$ cat src/rtl/timing_pkg.sv
// Shared types and limits for the timing generator.
// Pure declarations, no logic or latency.
// No flow control; consumed by timing_gen and its interface.
package timing_pkg;

  // Timing controller states
  typedef enum logic [1:0] {
    RUN     = 2'd0,
    HALTING = 2'd1,
    HALTED  = 2'd2,
    STEP    = 2'd3
  } state_t;

  // Supported parameter ranges
  localparam int MAX_PHASES    = 8;
  localparam int MAX_BIT_TIMES = 64;

endpackage

$ cat src/rtl/timing_gen_if.sv
// Control inputs and timing outputs of timing_gen, bundled as one port.
// Outputs are decodes of registered state (zero-cycle decode latency).
// No backpressure: en is the only throttle, it freezes the generator.
interface timing_gen_if #(
  parameter int PHASES    = 3,
  parameter int BIT_TIMES = 14
);
  localparam int BW = $clog2(BIT_TIMES);

  logic              en;
  logic              halt_req;
  logic              step;
  logic [PHASES-1:0] phase;
  logic [BW-1:0]     bit_time;
  logic              bit_last;
  logic              word_end;
  logic              running;
  logic              halted;
  logic              tmr_err;

  modport master (
    output en, halt_req, step,
    input  phase, bit_time, bit_last, word_end, running, halted, tmr_err
  );

  modport slave (
    input  en, halt_req, step,
    output phase, bit_time, bit_last, word_end, running, halted, tmr_err
  );
endinterface

$ cat src/rtl/tmr_vote.sv
// Bitwise 2-of-3 majority voter with disagreement flag.
// Purely combinational, zero latency.
// No flow control.
module tmr_vote #(
  parameter int WIDTH = 1
) (
  input  logic [WIDTH-1:0] a,
  input  logic [WIDTH-1:0] b,
  input  logic [WIDTH-1:0] c,
  output logic [WIDTH-1:0] y,
  output logic             mismatch
);

  // Majority per bit; any copy differing from the others raises mismatch
  always_comb begin
    y        = (a & b) | (a & c) | (b & c);
    mismatch = (a != b) || (a != c);
  end

endmodule

$ cat src/rtl/timing_gen.sv
// Multi-phase clock/bit-time generator with halt and single-step control.
// Outputs decode registered state with zero latency; one phase per enabled cycle.
// en low freezes every register; optional triplication under macro TIMING_TMR_EN.
module timing_gen
  import timing_pkg::*;
#(
  parameter int PHASES       = 3,
  parameter int BIT_TIMES    = 14,
  parameter int HALT_AT_WORD = 1
) (
  input  logic        clk,
  input  logic        rst,
  timing_gen_if.slave bus
);

  localparam int                BW       = $clog2(BIT_TIMES);
  localparam logic [BW-1:0]     LAST_BIT = BW'(BIT_TIMES - 1);
  localparam logic [PHASES-1:0] PH0      = PHASES'(1);

  // Current (voted, if triplicated) state and its next value
  logic [PHASES-1:0] phase_v, phase_nx;
  logic [BW-1:0]     bit_v, bit_nx;
  state_t            state_v, state_nx;
  logic              bit_last, word_end, boundary, adv;

  // Position decodes and the halt boundary selected by HALT_AT_WORD
  always_comb begin
    bit_last = phase_v[PHASES-1];
    word_end = bit_last && (bit_v == LAST_BIT);
    boundary = (HALT_AT_WORD != 0) ? word_end : bit_last;
  end

  // Next state and counter advance; with en low everything reloads its own value
  always_comb begin
    phase_nx = phase_v;
    bit_nx   = bit_v;
    state_nx = state_v;
    adv      = 1'b0;
    if (bus.en) begin
      unique case (state_v)
        RUN: begin
          adv = 1'b1;
          if (bus.halt_req) state_nx = boundary ? HALTED : HALTING;
        end
        HALTING: begin
          adv = 1'b1;
          if (!bus.halt_req)  state_nx = RUN;
          else if (boundary)  state_nx = HALTED;
        end
        HALTED: begin
          if (bus.halt_req && bus.step) state_nx = STEP;
          else if (!bus.halt_req)       state_nx = RUN;
        end
        STEP: begin
          adv = 1'b1;
          if (boundary) state_nx = HALTED;
        end
        default: state_nx = RUN;
      endcase
      if (adv) begin
        if (phase_v[PHASES-1]) begin
          phase_nx = PH0;
          bit_nx   = (bit_v == LAST_BIT) ? '0 : bit_v + BW'(1);
        end else begin
          phase_nx = phase_v << 1;
        end
      end
    end
  end

`ifdef TIMING_TMR_EN
  logic [PHASES-1:0]        phase_r0, phase_r1, phase_r2;
  logic [BW-1:0]            bit_r0, bit_r1, bit_r2;
  logic [$bits(state_t)-1:0] state_r0, state_r1, state_r2, state_vv;
  logic                     err_p, err_b, err_s;

  // All copies load the same voted next value, so a corrupted copy is scrubbed next cycle
  always_ff @(posedge clk or posedge rst) begin
    if (rst) begin
      phase_r0 <= PH0; phase_r1 <= PH0; phase_r2 <= PH0;
      bit_r0   <= '0;  bit_r1   <= '0;  bit_r2   <= '0;
      state_r0 <= RUN; state_r1 <= RUN; state_r2 <= RUN;
    end else begin
      phase_r0 <= phase_nx; phase_r1 <= phase_nx; phase_r2 <= phase_nx;
      bit_r0   <= bit_nx;   bit_r1   <= bit_nx;   bit_r2   <= bit_nx;
      state_r0 <= state_nx; state_r1 <= state_nx; state_r2 <= state_nx;
    end
  end

  tmr_vote #(.WIDTH(PHASES)) u_vote_phase (
    .a(phase_r0), .b(phase_r1), .c(phase_r2), .y(phase_v), .mismatch(err_p)
  );
  tmr_vote #(.WIDTH(BW)) u_vote_bit (
    .a(bit_r0), .b(bit_r1), .c(bit_r2), .y(bit_v), .mismatch(err_b)
  );
  tmr_vote #(.WIDTH($bits(state_t))) u_vote_state (
    .a(state_r0), .b(state_r1), .c(state_r2), .y(state_vv), .mismatch(err_s)
  );

  assign state_v     = state_t'(state_vv);
  assign bus.tmr_err = err_p | err_b | err_s;
`else
  // Single copy of the timing state
  always_ff @(posedge clk or posedge rst) begin
    if (rst) begin
      phase_v <= PH0;
      bit_v   <= '0;
      state_v <= RUN;
    end else begin
      phase_v <= phase_nx;
      bit_v   <= bit_nx;
      state_v <= state_nx;
    end
  end

  assign bus.tmr_err = 1'b0;
`endif

  assign bus.phase    = phase_v;
  assign bus.bit_time = bit_v;
  assign bus.bit_last = bit_last;
  assign bus.word_end = word_end;
  assign bus.running  = (state_v != HALTED);
  assign bus.halted   = (state_v == HALTED);

endmodule

$ cat src/flat_wrapper.sv
// flat-port wrapper written by rule: the top's interface ports become plain ports
module timing_gen_flat import timing_pkg::*;
#(
  parameter int PHASES       = 3,
  parameter int BIT_TIMES    = 14,
  parameter int HALT_AT_WORD = 1
)
  (clk, rst, bus_en, bus_halt_req, bus_step, bus_phase, bus_bit_time, bus_bit_last, bus_word_end, bus_running, bus_halted, bus_tmr_err);
  timing_gen_if #(.PHASES(PHASES), .BIT_TIMES(BIT_TIMES)) bus_i ();
  input  logic clk;
  input  logic rst;
  input wire logic [$bits(bus_i.en)-1:0] bus_en;
  input wire logic [$bits(bus_i.halt_req)-1:0] bus_halt_req;
  input wire logic [$bits(bus_i.step)-1:0] bus_step;
  output wire logic [$bits(bus_i.phase)-1:0] bus_phase;
  output wire logic [$bits(bus_i.bit_time)-1:0] bus_bit_time;
  output wire logic [$bits(bus_i.bit_last)-1:0] bus_bit_last;
  output wire logic [$bits(bus_i.word_end)-1:0] bus_word_end;
  output wire logic [$bits(bus_i.running)-1:0] bus_running;
  output wire logic [$bits(bus_i.halted)-1:0] bus_halted;
  output wire logic [$bits(bus_i.tmr_err)-1:0] bus_tmr_err;
  assign bus_i.en = bus_en;
  assign bus_i.halt_req = bus_halt_req;
  assign bus_i.step = bus_step;
  assign bus_phase = bus_i.phase;
  assign bus_bit_time = bus_i.bit_time;
  assign bus_bit_last = bus_i.bit_last;
  assign bus_word_end = bus_i.word_end;
  assign bus_running = bus_i.running;
  assign bus_halted = bus_i.halted;
  assign bus_tmr_err = bus_i.tmr_err;
  timing_gen #(.PHASES(PHASES), .BIT_TIMES(BIT_TIMES), .HALT_AT_WORD(HALT_AT_WORD)) u_core (.clk(clk), .rst(rst), .bus(bus_i));
endmodule
$ cat config.mk
export PLATFORM = asap7
export DESIGN_NAME = timing_gen_flat
export DESIGN_NICKNAME = d
export VERILOG_FILES = /design/src/rtl/timing_pkg.sv /design/src/rtl/timing_gen_if.sv /design/src/rtl/tmr_vote.sv /design/src/rtl/timing_gen.sv /design/src/flat_wrapper.sv
export SDC_FILE = /design/constraint.sdc
export NUM_CORES = 1
export LEC_CHECK = 0
export BUFFER_PORTS_ARGS = -buffer_cell BUFx4_ASAP7_75t_R
export CAP_MARGIN = 20
export CORE_AREA = 0.8 0.8 4.9 5.1
export CORNER = BC
export DETAILED_ROUTE_END_ITERATION = 6
export DIE_AREA = 0 0 5.7 5.9
export GPL_TIMING_DRIVEN = 0
export PLACE_DENSITY_LB_ADDON = 0.25
export SETUP_SLACK_MARGIN = 15.0
export SLEW_MARGIN = 25
export SYNTH_ARGS = -nofsm -noshare
export SYNTH_HDL_FRONTEND = slang
export SYNTH_SLANG_ARGS = --single-unit
$ cat constraint.sdc
# times in ps, capacitances in fF
create_clock -name clk -period 260 [get_ports clk]
set_input_delay 0 -clock clk [delete_from_list [all_inputs] [get_ports clk]]
set_output_delay 0 -clock clk [all_outputs]
set_load 3 [all_outputs]
After elaboration in Yosys (flattened, before gate mapping) --
Cells that the tools add are included. Widths: inputs -> output; s select.
Word-level totals: register bits 9, output and inout port bits 12, logic and storage cells 29
Cells by class: $add $sub $neg 1, equality and inequality tests 7, mux-type cells 11, reduce and logical (&&, ||, !) cells 7
Operators by type and width (number):
- $mux 2 | 6
- $pmux 2 s4 | 1
- $reduce_and 3->1 | 2
- $add 4x1->4 const B | 1
- $eq 2x2->1 const B | 2
- $eq 4x4->1 const B | 1
- $mux 4 | 1
- $ne 2x2->1 const B | 2
- $mux 3 | 1
- $ne 3x2->1 const B | 1
- $reduce_or 3->1 | 1
- $eq 2x1->1 const B | 1
- $logic_and 1x1->1 | 2
- $logic_not 2->1 | 1
- $mux 1 | 2
- $reduce_and 2->1 | 1

Longest topological paths before layout --
Gate-level depths: netlist (run 1).
depth after elaboration 5, depth in mapped cells 5

Worst setup path before layout (run 1) --
OpenSTA, ideal clock, no wires.
path type flip-flop to flip-flop, start register u_core.state_v[0], end register u_core.bit_v[3], in the netlist u_core.bus.bit_time[3], data arrival time 131.6 ps, data required time 245.3 ps, setup slack 113.8 ps, stages on the path, launching flop included 6, buffers on the path 1, clock period less this slack 146.2 ps, cells stage by stage DFFASRHQNx1 > INVx2 > OA211x2 > BUFx6f > AND4x1 > AO21x2
On the way: word-level cells in the longest chain between the ends 5, elaborated cells on any way between the ends 7, those cells by class 2 x eq/ne; 2 x mux; 3 x reduce/logical
RTL lines:
- start, declared | line timing_gen.sv:23 | state_t state_v, state_nx;
- start signal, assigned | line timing_gen.sv:112 | state_v <= state_nx;
- $eq 2x1->1, or another cell as far along | line timing_gen.sv:40 | unique case (state_v)
- $reduce_or 3->1 (no line) *
- $mux 1 * | line timing_gen.sv:40
- $mux 1 * | line timing_gen.sv:39 | if (bus.en) begin
- $reduce_and 3->1 (no line) *
- end signal, assigned | line timing_gen.sv:111 | bit_v <= bit_nx;
- end, declared | line timing_gen.sv:22 | logic [BW-1:0] bit_v, bit_nx;
Mark *: on every way between the ends. The rest lies on a longest branch, timed or not. The select of a mux whose other input is x is not followed. A chain may end at the register's enable or synchronous reset.

Worst setup path in the final report (run 1) --
Same ends and word-level chain as after synthesis.

==> impl_results.md, run 1 <==
- Status: completed
- R2r endpoint: u_core.bus.bit_time[3]
- Final ANT Viol Nets: 0
- Clock transition at path regs: 13 ps
- Mapped Area: 7.51 um^2
- First-pass GRT wire length: 226 um
- Adder-cell area share of the yosys netlist: 0%
- Share of layout cells above drive strength 1: 40.9%
- Post-CTS Setup Repair Bufs: 0
- Sequential element share of the synthesized area: 45.4%
- Die width: 5.70 um
- R2r setup slk: 106 ps
- Final non-filler cell area: 10.7 um^2
- Detailed placer's ending HPWL: 103 um
- Worst path max stage delay: 55 ps
- Drt drc: 0
- Post-CTS Resized: 0
- Distinct cells, synth: 23
- Crit. End Element: register
- TritonRoute pass-1 iters: 2
- Worst min path class: in -> async
- CTS H-tree depth: 1
- CTS sink cnt: 9
- Arrival time worst endpoint: 169 ps
- Leak Pwr: 6.28 nW
- Largest family of logic cells by synthesized area: compound AO/OA/AOI/OAI gates
- Final setup viols: 0
- CTS Buffer Depth: 2
- Unrepaired setup endpoints after global routing: false
- Power per cell area: 7790 nW/um^2
- Initial Utilization: 45.8%
- Final hold vios: 0
- Vias in the first global route: 571
- Via count: 577
- Max cap viols: 0
- Crit path kind: reg -> reg
- Placed cell area: 10.3 um^2
- Final worst path period need: 154 ps
- Number of diodes: 0
- Tcrit/Tclk final: 59.3%
- Via-to-Cell Ratio: 4.89
- CP max FO: 6
- Clk_skew: 1.45 ps
- Critical path launch point: u_core.state_v[0]
- Simple-Gate Fraction of Synth Area: 17.9%
- Ys Warns: 1
- Die area: 33.6 um^2
- Cells after Synth: 59
- Final Util: 65.2%
- Gr usage total: 5.42%
- R2R depth: 5
- Critical Path, Cell by Cell: INVx2, OA211x2, BUFx6f, AND4x1, AO21x2
- Compound-gate portion of the synthesized area: 20.2%
- Layout Nets: 94
- CTS buffer count: 3
- # IOs: 17
- Slew HR: 81.5%
- Clk root buf: BUFx2
- Port Buffer Count: 15
- Slew @ Worst Pin: 59.3 ps
- Worst-Skew Late Latency: 28 ps
- Setup TNS: 0 ps
- Row Count: 15
- CTS tree: built
- P&R area growth vs syn: 42.5%
- Synthesized flop and latch total: 9
- Worst Setup Start Kind: register
- Fillcell total: 103
- Die height: 5.90 um
- Peak VDD IR: 2090 uV
- Gr ovfl total: 0
- Total Wirelength: 131 um
- Core area: 16.4 um^2
- Drt initial violations: 11
- Reg2reg start: u_core.state_v[0]
- Largest net degree at the start of global routing: 10
- # hold bufs at CTS: 2
- Global placer's final weighted congestion: 0.487
- Peak Freq: 6490 MHz
- Req. time, crit path: 275 ps
- WL/cell: 1.11 um
- XOR/XNOR Fraction of Synth Area: 2.14%
- Worst setup path endpoint: u_core.bus.bit_time[3]
- Count of final max-slew check failures: 0
- Syn avg cell area: 0.127 um^2
- Crit-path slowest cell: DFFASRHQNx1
## per-layer routing
layer  global-route usage (%)  wire length [um]  share of wire [%]  up-vias
M7                          0                 0                  0        -
M3                       10.4                63                 48       27
M5                       3.55                 5                3.8        0
M2                       10.1                53                 40      308
M4                       2.83                 8                6.1       10
M6                          0                 0                  0        0
M1                          -                 -                  -      232
## power breakdown
part / internal (mW) / leakage (nW) / total, mW / switching, mW
registers: 0.0337 / 0.972 / 0.0347 / 0.000941
clock network: 0.0203 / 0.174 / 0.0388 / 0.0184
logic: 0.00428 / 5.14 / 0.00989 / 0.00561
## area by class of cell
class	instances	area, um^2	share of cell area, %
sequential	9	3.41	31.9
multi-input combinational	31	3.02	28.2
timing repair buffer	17	1.68	15.7
tap	30	0.875	8.17
inverter	13	0.612	5.72
tie	10	0.437	4.09
buffer	4	0.379	3.54
clock buffer	4	0.292	2.72
## flip-flops by register name, summed over array words and instances, names as in the netlist
signal and cells:
u_core.bus.phase 3, u_core.state_v 2, u_core.bus.bit_time 4
## critical path: cells and delay by family, from the launching register on
family	cells	cell delay (ps)
flops	1	55
simple gates	1	22
compound gates	2	34
buf+inv	2	28
## placed cells by master, fill, tap and decap left out, types with 3 or more instances in the layout
master       netlist  final
NOR2x1             4      4
BUFx4              0     15
DFFASRHQNx1        9      9
TIEHIx1            1      9
AO21x1             7      7
AND3x1             4      4
INVx2              3      3
INVx1             10     10
BUFx2              2      8
## metrics by stage
step | power (mW) | setup slack, ps | cells | hold WS [ps]
2_1_floorplan | 0.0414 | 114 | 67 | -2.90
3_3_place_gp | 0.0446 | 109 | 112 | 17.6
3_5_place_dp | 0.0446 | 109 | 112 | 18.2
4_1_cts | 0.0833 | 106 | 118 | 0.120
5_1_grt | 0.0870 | 102 | 118 | 0.668
6_report | 0.0834 | 106 | 118 | 0.327
## worst min-delay path by stage
stage / from / cells past startpoint / end
after global placement: rst / 2 / u_core.bus.bit_time[2]
after CTS: rst / 3 / u_core.bus.bit_time[1]
after detailed placement: rst / 2 / u_core.bus.bit_time[1]
final: rst / 3 / u_core.bus.bit_time[0]
after global routing: rst / 3 / u_core.bus.bit_time[0]
after floorplan: rst / 1 / u_core.bus.bit_time[0]
## cells by family after synthesis
group | count (synthesis)
and+or+nand+nor | 15
AOI/OAI and AO/OA | 15
other | 2
xor gates and xnor gates | 1
buffers and inverters | 17
DFF | 9
## cell usage after synthesis
| cell | instances | area [um^2] |
|---|---|---|
| AOI21x1 | 1 | 0.117 |
| TIELOx1 | 1 | 0.0437 |
| AO21x2 | 2 | 0.204 |
| AND4x1 | 2 | 0.204 |
| INVx1 | 10 | 0.437 |
| NAND2x1 | 2 | 0.175 |
| OA21x2 | 2 | 0.204 |
| TIEHIx1 | 1 | 0.0437 |
| DFFASRHQNx1 | 9 | 3.41 |
| BUFx3 | 1 | 0.0875 |
| XNOR2x2 | 1 | 0.160 |
| NOR2x1 | 4 | 0.350 |
| AO21x1 | 7 | 0.612 |
| OR3x1 | 1 | 0.0875 |
| AND2x2 | 1 | 0.0875 |
| OR2x2 | 1 | 0.0875 |
| BUFx2 | 2 | 0.146 |
| OAI21x1 | 1 | 0.117 |
| INVx2 | 3 | 0.175 |
| AND3x1 | 4 | 0.350 |
| OA211x2 | 1 | 0.117 |
| BUFx6f | 1 | 0.146 |
| AO221x1 | 1 | 0.146 |
Power figures use the tool's default switching activity.
==> run 2, diff against run 1 <==
==> constraint.sdc (replaced) <==
# times in ps, capacitances in fF
create_clock -name clk -period 160 [get_ports clk]
set_input_delay 0 -clock clk [delete_from_list [all_inputs] [get_ports clk]]
set_output_delay 0 -clock clk [all_outputs]
set_load 3 [all_outputs]
==> run 2 against run 1 <==
Utilization up 4.3 points. Critical path depth down 1. Sequential cell count did not move. Largest cell class unchanged. Sequential share of layout area down 2.0 points. Combinational power up 89%. Routed wire length is 6.9% higher. Critical path type is now reg -> out.
==> impl_results.md, run 2 (same netlist as run 1, synthesis figures left out) <==
- R2r setup slk: 19 ps (-87 ps)
- Share of layout cells above drive strength 1: 46.9% (+6.0 points)
- Arrival time worst endpoint: 141 ps (-28 ps)
- Gr ovfl total: 0 (unchanged)
- M4 Wirelength: 11 um (+38%)
- Tcrit/Tclk final: 88.1%
- M2 Usage GRT: 10.8% (+0.66 points)
- Row Count: 15 (unchanged)
- Final worst path period need: 141 ps
- Peak VDD IR: 3410 uV (+63%)
- GR peak layer: M3
- Peak Freq: 7090 MHz
- Hold path depth: 3
- R2R depth: 5 (unchanged)
- Layout Nets: 102 (+8.5%)
- # IOs: 17 (unchanged)
- Vias in the first global route: 602 (+5.4%)
- Buffers and inverters on the worst path: 2 (unchanged)
- Crit. End Element: output pin
- Place WS: 9.26 ps (-99.7 ps)
- Worst path max stage delay: 46 ps (-9 ps)
- Dpl cells: 112 (unchanged)
- Crit path kind: reg -> out
- R2r endpoint: u_core.bus.bit_time[3]
- Clk_skew: 1.40 ps (-0.0590 ps)
- M2 wire length: 55 um (+3.8%)
- CTS sink cnt: 9 (unchanged)
- Req. time, crit path: 160 ps (-115 ps)
- Final ANT Viol Nets: 0 (unchanged)
- Area of the multi-input gates: 3.02 um^2 (unchanged)
- WL/cell: 1.11 um (about the same)
- Grt M4 use: 2.59% (-0.25 points)
- Pwr Total: 137 uW (+64%)
- CTS H-tree depth: 1 (unchanged)
- Slew HR: 81.7% (+0.27 points)
- P&R area growth vs syn: 51.8%
- Via count: 596 (+3.3%)
- Worst Setup Start Kind: register
- Hold endpoint: u_core.state_v[1]
- Detailed placer's ending HPWL: 101 um (-1.4%)
- Number of flip-flops in the largest register: 4 (unchanged)
- Die height: 5.90 um (unchanged)
- Fillcell total: 97 (-5.8%)
- Gr usage total: 5.73% (+0.31 points)
- CP max FO: 3 (-3)
- Hold wc startpoint: bus_halt_req
- Final hold vios: 0 (unchanged)
- Worst-Skew Late Latency: 28 ps (about the same)
- Power per cell area: 12,000 nW/um^2 (+54%)
- Clk root buf: BUFx2
- Final Util: 69.5% (+4.3 points)
- Total Wirelength: 140 um (+6.9%)
- Global placer's final weighted congestion: 0.487 (unchanged)
- Worst min path class: in -> reg
- GR Util M3: 11.2% (+0.89 points)
- WL M3: 67 um (+6.3%)
- Largest net degree at the start of global routing: 10 (unchanged)
- Drt drc: 0 (unchanged)
- Setup TNS: 0 ps (unchanged)
- CTS Buffer Depth: 2 (unchanged)
- Clock transition at path regs: 13 ps (about the same)
- Fin cells: 126 (+6.8%)
- Register Area: 3.41 um^2 (unchanged)
- Crit-path slowest cell: DFFASRHQNx1
- Port Buffer Count: 15 (unchanged)
- Fin worst setup slack: 19.0 ps (-86.9 ps)
- Final setup viols: 0 (unchanged)
- Die area: 33.6 um^2 (unchanged)
- Unrepaired setup endpoints after global routing: true
- CTS tree: built
- Cell family contributing the most delay on the critical path: flip-flops
- Initial Utilization: 45.8% (unchanged)
- CTS buffer count: 3 (unchanged)
- Die width: 5.70 um (unchanged)
- Most common cell after layout, fill and taps aside: BUFx4
- Most frequent cells in the layout: BUFx4, INVx1, BUFx2, DFFASRHQNx1, TIEHIx1
- Count of final max-slew check failures: 0 (unchanged)
- Critical Path, Cell by Cell: NOR2x1, AND3x1, BUFx3, BUFx4
- Number of diodes: 0 (unchanged)
- Max cap viols: 0 (unchanged)
- Leak Pwr: 7.26 nW (+16%)
- First-pass GRT wire length: 241 um (+6.6%)
- TritonRoute pass-1 iters: 3 (+1)
- Core area: 16.4 um^2 (unchanged)
- Drt initial violations: 19 (+8)
- Slew @ Worst Pin: 58.4 ps (-0.856 ps)
- Via-to-Cell Ratio: 4.73 (-3.3%)
- Reg2reg start: u_core.bus.bit_time[0]
- Status: completed
==> run 2: area by class of cell <==
class                           count  share of cell area (%)
Buffer                              4                    3.32
Multi-Input combinational cell     31                    26.5
Inverter                           13                    5.50
Timing Repair Buffer               25                    20.7
Clock buffer                        4                    2.56
Sequential cell                     9                    29.9
Tap cell                           30                    7.67
Tie cell                           10                    3.84
==> run 2: worst max path at each step <==
stage / from / cells after the start / slack [ps] / to
floorplan: u_core.state_v[0] / 5 / 14 / u_core.bus.bit_time[3]
global placement: u_core.state_v[0] / 5 / 9 / u_core.bus.bit_time[3]
detailed placement: u_core.state_v[0] / 5 / 9 / u_core.bus.bit_time[3]
CTS: u_core.bus.bit_time[2] / 4 / 17 / bus_word_end
global route: u_core.bus.bit_time[2] / 4 / 11 / bus_word_end
finish: u_core.bus.bit_time[2] / 4 / 19 / bus_word_end
==> run 2: metal layers <==
layer	share of wire [%]	vias up
M1	-	248
M2	39	303
M3	48	35
M4	7.9	10
M5	4.3	0
M6	0	0
M7	0	-
==> run 2: worst register-to-register path, stage by stage (launching register included) <==
cell and delay (ps):
DFFASRHQNx1 46, NOR2x1 12, OA211x2 22, BUFx6f 15, AND4x1 20, AO21x2 13
==> run 2: timing repair <==
| action | in CTS | in global routing |
|---|---|---|
| endpoints found under the setup margin | 3 | 3 |
| pin swaps | 0 | 2 |
| hold buffers | 3 | 0 |
| resized for setup | 0 | 1 |
| setup buffers | 6 | 1 |
| endpoints found under the hold margin | 10 | 0 |
==> run 2: power by group <==
group	switching, mW	total, mW	leakage, nW	internal, mW
clock network	0.0295	0.0626	0.174	0.0330
registers	0.000692	0.0555	0.972	0.0548
logic	0.0103	0.0187	6.11	0.00839
total	0.0405	0.137	7.26	0.0963
==> run 2: stage by stage <==
step,area (um^2),hold slack [ps]
after floorplan,7.86,-2.90
after global placement,10.3,17.6
after detailed placement,10.3,18.1
after CTS,11.3,2.15
after global routing,11.4,1.62
final,11.4,2.74
==> run 3, diff against run 2 <==
--- a/config.mk
+++ b/config.mk
@@ -13,6 +13,7 @@
 export DIE_AREA = 0 0 5.7 5.9
 export GPL_TIMING_DRIVEN = 0
 export PLACE_DENSITY_LB_ADDON = 0.25
+export REMOVE_ABC_BUFFERS = 1
 export SETUP_SLACK_MARGIN = 15.0
 export SLEW_MARGIN = 25
 export SYNTH_ARGS = -nofsm -noshare
==> run 3 against run 2 <==
Via count up 2.5%. Count of clock-buffer cells in the layout did not move. Setup slack got worse by 3.3 ps. Critical endpoint is now u_core.bus.bit_time[3]. Largest power group unchanged.
==> impl_results.md, run 3 (same netlist as run 1, synthesis figures left out) <==
- Status: completed
- Layout Nets: 94 (-7.8%)
- Gr ovfl total: 0 (unchanged)
- Number of flip-flops in the largest register: 4 (unchanged)
- Clk pwr share: 46.0% (+0.3 points)
- Critical path launch point: u_core.bus.phase[2]
- Total Wirelength: 138 um (-1.4%)
- Area of the multi-input gates: 3.03 um^2 (+0.48%)
- Internal power: 95.9 uW (-0.45%)
- CTS Buffer Depth: 2 (unchanged)
- Tcrit/Tclk final: 90.2% (+2.1 points)
- R2r setup slk: 16 ps (-3 ps)
- Drt initial violations: 2 (-17)
- Crit. End Element: register
- CTS H-tree depth: 1 (unchanged)
- Via-to-Cell Ratio: 5.18 (+9.5%)
- Most common cell after layout, fill and taps aside: BUFx4
- Slew @ Worst Pin: 58.8 ps (+0.386 ps)
- Detailed placer's ending HPWL: 101 um (-0.30%)
- Via count: 611 (+2.5%)
- Sequential share of power: 40.7% (about the same)
- Place WS: 11.9 ps (+2.59 ps)
- Max cap viols: 0 (unchanged)
- R2r endpoint: u_core.bus.bit_time[3]
- Switching power share of the total: 29.9% (+0.22 points)
- Worst-Skew Late Latency: 28 ps (about the same)
- Final ANT Viol Nets: 0 (unchanged)
- Clk root buf: BUFx2
- Global placer's final weighted congestion: 0.484 (-0.58%)
- Clk_skew: 1.28 ps (-0.115 ps)
- Leak Pwr: 6.30 nW (-13%)
- Worst min path class: in -> reg
- Die area: 33.6 um^2 (unchanged)
- Peak Freq: 6930 MHz (-2.3%)
- Final setup viols: 0 (unchanged)
- Slew HR: 81.6% (-0.12 points)
- P_sw: 40.8 uW (+0.62%)
- Share of layout cells above drive strength 1: 43.2% (-3.7 points)
- GR peak layer: M2
- Reg2reg start: u_core.bus.phase[2]
- Final worst path period need: 144 ps (+3.33 ps)
- Setup TNS: 0 ps (unchanged)
- Die height: 5.90 um (unchanged)
- Row Count: 15 (unchanged)
- M2 Usage GRT: 11.2% (+0.44 points)
- Fin worst setup slack: 15.7 ps (-3.33 ps)
- Die width: 5.70 um (unchanged)
- First-pass GRT wire length: 229 um (-5.0%)
- Largest net degree at the start of global routing: 10 (unchanged)
- P&R area growth vs syn: 42.3%
- Clock transition at path regs: 13 ps (about the same)
- Number of diodes: 0 (unchanged)
- Peak VDD IR: 3250 uV (-4.6%)
- Crit path kind: reg -> reg
- TritonRoute pass-1 iters: 2 (-1)
- Count of final max-slew check failures: 0 (unchanged)
- WL/cell: 1.17 um (+5.3%)
- Register Area: 3.41 um^2 (unchanged)
- Vias in the first global route: 550 (-8.6%)
- Worst setup path endpoint: u_core.bus.bit_time[3]
- CTS buffer count: 3 (unchanged)
- Fillcell total: 103 (+6.2%)
- Power per cell area: 12,800 nW/um^2 (+6.5%)
- Core area: 16.4 um^2 (unchanged)
- Dpl cells: 108 (-3.6%)
- Initial Utilization: 45.8% (unchanged)
- Port Buffer Count: 15 (unchanged)
- Grt M4 use: 2.09% (-0.49 points)
- Req. time, crit path: 175 ps (+15 ps)
- Combinational fraction of design power: 13.3% (-0.4 points)
- CTS tree: built
- Hold slack final: 2.13 ps (-0.607 ps)
- Final hold vios: 0 (unchanged)
- R2R depth: 4 (-1)
- Gr usage total: 5.42% (-0.31 points)
- Arrival time worst endpoint: 160 ps (+19 ps)
- CP max FO: 6 (+3)
- CTS sink cnt: 9 (unchanged)
- Drt drc: 0 (unchanged)
- # IOs: 17 (unchanged)
- Unrepaired setup endpoints after global routing: true
- Worst Setup Start Kind: register
- GR Util M3: 10.2% (-1.1 points)
- Most frequent cells in the layout: BUFx4, INVx1, DFFASRHQNx1, TIEHIx1
- Fin cells: 118 (-6.3%)
## run 3: cell types whose count changed in the layout (fill, tap and decap cells not counted)
cell,before,now
BUFx3,8,3
BUFx2,9,7
AND3x1,4,3
AND3x2,0,1
BUFx6f,1,0
## run 3: power by group through the flow
| stage | clock network, mW | registers (mW) | logic (mW) |
|---|---|---|---|
| global placement | 0 | 0.0577 | 0.0142 |
| detailed placement | 0 | 0.0578 | 0.0143 |
| global route | 0.0671 | 0.0556 | 0.0192 |
| CTS | 0.0636 | 0.0556 | 0.0181 |
| floorplan | 0 | 0.0576 | 0.00922 |
| finish | 0.0628 | 0.0556 | 0.0182 |
## run 3: worst min path at each step
stage            startpoint                     end  cells past startpoint
3_3_place_gp            rst  u_core.bus.bit_time[2]                      2
4_1_cts        bus_halt_req       u_core.state_v[1]                      3
2_1_floorplan           rst  u_core.bus.bit_time[0]                      1
5_1_grt        bus_halt_req       u_core.state_v[1]                      3
3_5_place_dp            rst  u_core.bus.bit_time[3]                      2
6_report       bus_halt_req       u_core.state_v[1]                      3
## run 3: area by class of cell
type | count | share of cell area [%]
timing repair buffer | 21 | 18.8
tie | 10 | 4.09
inverter | 13 | 5.87
clock buffer | 4 | 2.73
tap | 30 | 8.19
sequential | 9 | 31.9
multi-input combinational | 31 | 28.4
## run 3: layer usage
metal | vias to the layer above | routed length, um
M2 | 328 | 52
M3 | 39 | 70
M6 | 0 | 0
M1 | 232 | -
M4 | 12 | 8
M5 | 0 | 7
M7 | - | 0
## run 3: per-stage QoR
step	cell area, um^2	power (mW)	util (%)
6_report	10.7	0.137	65.2
2_1_floorplan	7.48	0.0668	-
5_1_grt	10.7	0.142	65.2
4_1_cts	10.6	0.137	64.4
3_3_place_gp	9.89	0.0719	60.3
3_5_place_dp	9.89	0.0721	60.3
## run 3: worst max-delay path, stage by stage, from the launching register on
cell and delay (ps):
DFFASRHQNx1 51, NOR2x1 14, OA211x2 30, AND4x1 24, AO21x2 12
## run 3: timing repair
item                                    in CTS  in global routing
endpoints found under the hold margin       10                  0
gates resized for setup                      0                  2
pin swaps                                    0                  1
hold buffers                                 3                  0
setup buffers                                2                  1
endpoints found under the setup margin       3                  3
